**src/rtl/data_mem_responder.sv**
```systemverilog
// Handshaked data-memory responder.
// Captures a word load/store request and waits a fixed number of cycles.
// It then accesses an internal word RAM and pulses ready for one cycle.
// Misaligned requests skip the RAM access and complete with err set.
module data_mem_responder #(
    parameter int unsigned AW_WORDS    = 6,
    parameter int unsigned WAIT_CYCLES = 2
) (
    input  logic        Clock,
    input  logic        Reset,
    input  logic        req,
    input  logic        write,
    input  logic [31:0] addr,
    input  logic [31:0] datain,
    output logic [31:0] dataout,
    output logic        ready,
    output logic        err,
    output logic        busy
);

    localparam int unsigned Depth = 1 << AW_WORDS;
    localparam int unsigned AddrKeep = AW_WORDS + 2;
    localparam logic [3:0] WaitInit = 4'(WAIT_CYCLES);

    typedef enum logic [1:0] {
        StIdle = 2'd0,
        StWait = 2'd1,
        StResp = 2'd2
    } state_e;

    state_e                state_q, state_d;
    logic [3:0]            count_q, count_d;
    logic                  write_q, write_d;
    logic [AddrKeep-1:0]   addr_q, addr_d;
    logic [31:0]           datain_q, datain_d;
    logic [31:0]           dataout_q, dataout_d;
    logic                  ready_q, ready_d;
    logic                  err_q, err_d;
    logic                  busy_q;

    logic [31:0]           mem [Depth];
    logic [AW_WORDS-1:0]   idx;
    logic                  aligned;
    logic                  mem_we;
    logic [31:0]           mem_rdata;

    // Upper address bits only select aliases of the same word, so they are dropped.
    logic unused_addr_hi;
    assign unused_addr_hi = ^addr[31:AddrKeep];

    assign idx       = addr_q[AddrKeep-1:2];
    assign aligned   = (addr_q[1:0] == 2'b00);
    assign mem_rdata = mem[idx];

    // Next-state, capture and completion logic.
    always_comb begin
        state_d   = state_q;
        count_d   = count_q;
        write_d   = write_q;
        addr_d    = addr_q;
        datain_d  = datain_q;
        dataout_d = dataout_q;
        ready_d   = 1'b0;
        err_d     = 1'b0;
        mem_we    = 1'b0;
        unique case (state_q)
            StIdle: begin
                if (req) begin
                    state_d  = StWait;
                    count_d  = WaitInit;
                    write_d  = write;
                    addr_d   = addr[AddrKeep-1:0];
                    datain_d = datain;
                end
            end
            StWait: begin
                if (count_q != 4'd0) begin
                    count_d = count_q - 4'd1;
                end else begin
                    state_d = StResp;
                    ready_d = 1'b1;
                    if (aligned) begin
                        if (write_q) begin
                            mem_we = 1'b1;
                        end else begin
                            dataout_d = mem_rdata;
                        end
                    end else begin
                        err_d = 1'b1;
                    end
                end
            end
            StResp: begin
                // ready/err fall back to their defaults here; req is not sampled.
                state_d = StIdle;
            end
            default: begin
                state_d = StIdle;
            end
        endcase
    end

    // State and output registers; reset discards any captured request.
    always_ff @(posedge Clock or negedge Reset) begin
        if (!Reset) begin
            state_q   <= StIdle;
            count_q   <= 4'd0;
            write_q   <= 1'b0;
            addr_q    <= '0;
            datain_q  <= 32'd0;
            dataout_q <= 32'd0;
            ready_q   <= 1'b0;
            err_q     <= 1'b0;
            busy_q    <= 1'b0;
        end else begin
            state_q   <= state_d;
            count_q   <= count_d;
            write_q   <= write_d;
            addr_q    <= addr_d;
            datain_q  <= datain_d;
            dataout_q <= dataout_d;
            ready_q   <= ready_d;
            err_q     <= err_d;
            busy_q    <= (state_d != StIdle);
        end
    end

    // Word RAM write port; contents survive reset, and reset forces IDLE so no write is pending.
    always_ff @(posedge Clock) begin
        if (mem_we) begin
            mem[idx] <= datain_q;
        end
    end

    assign dataout = dataout_q;
    assign ready   = ready_q;
    assign err     = err_q;
    assign busy    = busy_q;

endmodule
```
**config.mk**
```make
export PLATFORM = asap7
export DESIGN_NAME = data_mem_responder
export DESIGN_NICKNAME = d
export VERILOG_FILES = /design/src/rtl/data_mem_responder.sv
export SDC_FILE = /design/constraint.sdc
export NUM_CORES = 2
export LEC_CHECK = 0
export ABC_AREA = 1
export CAP_MARGIN = 25
export CELL_PAD_IN_SITES_DETAIL_PLACEMENT = 1
export CELL_PAD_IN_SITES_GLOBAL_PLACEMENT = 1
export CORE_AREA = 1.2 1.2 64.1 64.3
export CORNER = TC
export CTS_CLUSTER_DIAMETER = 20
export CTS_CLUSTER_SIZE = 40
export DETAILED_ROUTE_END_ITERATION = 16
export DIE_AREA = 0 0 65.3 65.5
export DONT_BUFFER_PORTS = 1
export GPL_TIMING_DRIVEN = 0
export PLACE_DENSITY = 0.72
export SYNTH_ARGS = -nofsm -noshare
export SYNTH_HDL_FRONTEND = slang
export SYNTH_SLANG_ARGS = --single-unit
export TNS_END_PERCENT = 20
```
**constraint.sdc**
```tcl
# times in ps, capacitances in fF
create_clock -name Clock -period 995 [get_ports Clock]
set_clock_uncertainty 15 [all_clocks]
set_input_delay 49.75 -clock Clock [delete_from_list [all_inputs] [get_ports Clock]]
set_output_delay 49.75 -clock Clock [all_outputs]
set_load 1 [all_outputs]
```
==> metrics <==
Post-Syn Instances between 10000 and 15000; DIE AREA 4280 um2; Hold Startpoint addr[2]; Detailed Routing Iterations Pass 1 8; #FFs+latches synth ~2100; final cycle utilization of the critical path 0.636; most common cell in the netlist OAI21x1; P_leak about 1500 nW; Critical Path Source addr_q[0]$_DFFE_PN0P_; Final Setup Violations 0; # rows 233; Remaining Overflow, GRT 0; Slew @ Worst Pin roughly 380 ps; largest cells by area after synthesis DFFHQNx1 38%, OAI21x1 18%, NAND2x1 12%, AO21x1 11%, NAND3x1 5.6%; CTS root buf BUFx16f; DP Wirelength between 50000 and 60000 um; maxcap violations 0; fin. max-slew vios 40; Critical Path End Type flop; min Tclk post-route about 630 ps; Slew HR -0.191; Total Wirelength approximately 69000 um; Final ANT Viol Nets 0; die height between 60 and 70 um; RSZ-0062 raised after global routing no; Fillers roughly 23000; CTS Sinks around 2100; CTS H-tree lvls 2; Clk Latency, worst-skew pair 126 ps; routed len/inst approximately 5.3 um; GP Congestion about 0.73; setup TNS 0 ps; critical path, cell by cell NAND2x1 -> NOR2x1 -> NAND2x2 -> NOR2x2 -> BUFx3 -> BUFx3 -> AO21x1 -> OAI21x1; Power Total around 10 mW; asr flop ratio synth 0.0380; CP max stage cell NOR2x1; number of buffers and inverters on the critical path 2; Max clock buf depth 3; Crit Reg-Reg Startpoint addr_q[0]$_DFFE_PN0P_; status complete, but fails checks; CTS tree done; DRT iter0 DRCs about 2700; Syn-to-layout area delta 4.72%; max incr delay on CP a little under 90 ps; total number of vias between 100k and 150k; largest net degree at the start of global routing 60; CP dominant cell by count BUFx3; Synth area leader DFFHQNx1; Mapped Area ~1600 um2; VDD IR max ~0.0028 V; reg2reg path depth 8; CORE AREA 3950 um2; Top delay family on crit path simple AND/OR/NAND/NOR gates; Levels on crit path 8; postcts setup bufs 0; Port Buf Inserts 0; worst min-delay path class primary input to flop; share of cells above drive strength 1 0.160; Yosys top cell area share 0.379; nets@finish between 10000 and 15000; vias in the first global route 106350; critical path class flop to flop; TritonCTS Buffers 59; DR DRC count 0; Total Routing Usage GR 0.186; Inserted Diodes 0; Arr. time, crit path approximately 710 ps; Crit Path Max Fanout 10; chip width around 65 um; final hold vios 0; mean cell area of the mapped netlist about 0.13 um2; ys flop type DFFHQNx1; sequential area share after synthesis 0.398; Hold Path Depth 7; DP Cell Count about 13000; violated checks slew limit; Post-synth top cells 2373 x OAI21x1, 2213 x NAND2x1, 2048 x DFFHQNx1; Clk pin slew, worst setup/hold paths 31 ps; Ys Warns 1; Achievable Freq ~1600 MHz; Ports 103; startpoint types flop; Layout Cells excl Fill around 13000; Initial Util 0.399; post-route setup slack ~360 ps; Req. time, crit path 1077 ps; first-pass GRT wire length 88500 um; routed vias/inst 9.65; pre-CTS setup slack roughly 420 ps; power per cell area 6300 nW/um2; Netlist cell types 28
## routing by layer
metal  up-vias  wire length (um)  GRT usage  part of all wire
M7           -               274    0.00620            0.0040
M6          64               524     0.0109            0.0076
M5         159              4430     0.0735             0.064
M4        1566             11600      0.108              0.17
M3       10874             31500      0.362              0.46
M2       73268             20800      0.363              0.30
M1       40411                 -          -                 -
## final cells by class
cell class | count | area (um2) | area share
multi-input cells | 8208 | 839 | 0.508
inverters | 369 | 16.2 | 0.00982
tie cells | 81 | 3.54 | 0.00214
clock inverters | 5 | 1.65 | 0.000997
well taps | 701 | 20.4 | 0.0124
plain buffers | 1228 | 93.9 | 0.0569
clock buffers | 71 | 26.6 | 0.0161
flip-flops and latches | 2129 | 628 | 0.380
repair buffers | 304 | 22.4 | 0.0135
## where the power goes
part           switching, mW  internal (mW)
sequential             0.170           2.99
combinational           4.35           1.45
clock                  0.843          0.613
total                   5.36           5.05
## metrics by stage
step	util	hold WS [ps]	instance area, um2
2_1_floorplan	-	13.6	1580
3_3_place_gp	0.405	16.1	1600
6_report	0.418	28.7	1650
5_1_grt	0.418	21.9	1650
4_1_cts	0.418	1.20	1650
3_5_place_dp	0.405	15.7	1600
## logic make-up (layout without fill, tap and decap cells)
kind of cell	Yosys count	after routing	share of synthesized area
other	1	81	0.0000277
DFF	2129	2129	0.398
and+or+nand+nor	3596	3596	0.227
AOI/OAI and AO/OA	4612	4612	0.305
buffers and inverters	1597	1977	0.0698
## repair_timing
action / in CTS / in global routing
hold endpoints to repair: 128 / 0
hold buffers: 304 / 0
endpoints found under the setup margin: 0 / 0
## worst paths after layout
path / endpoint / slack, ps
setup / recovery: mem[7][1]$_DFFE_PP_ / 362
hold / removal: addr_q[2]$_DFFE_PN0P_ / 29
setup reg to reg: mem[7][1]$_DFFE_PP_ / 362
hold reg to reg: mem[8][4]$_DFFE_PP_ / 46
max in group asynchronous: datain_q[18]$_DFFE_PN0P_ / 812
min in group asynchronous: addr_q[0]$_DFFE_PN0P_ / 44
## worst register-to-register path, stage delays in order, from the launching register on
cell and delay [ps]:
DFFASRHQNx1 76, NAND2x1 46, NOR2x1 89, NAND2x2 103
NOR2x2 75, BUFx3 66, BUFx3 62, AO21x1 63
OAI21x1 9
## state kept, by name, indices dropped and copies added, names as in the netlist
name      count
err           1
addr_q        8
busy          1
state_q       1
dataout      32
ready         1
count_q       4
datain_q     32
write_q       1
mem        2048
## cells in the final DEF, fill, tap and decap left out, types with 58 or more instances in the layout
master	count
NOR2x1	400
INVx1	365
DFFHQNx1	2048
AOI21x1	153
OAI21x1	2373
BUFx2	1365
TIEHIx1	81
NAND2x1	2213
NAND3x1	554
AO21x1	1928
AND2x2	225
BUFx24	58
DFFASRHQNx1	81
OA21x2	125
BUFx3	133
OR3x1	129
No activity file was read; power rests on OpenSTA's default activity.
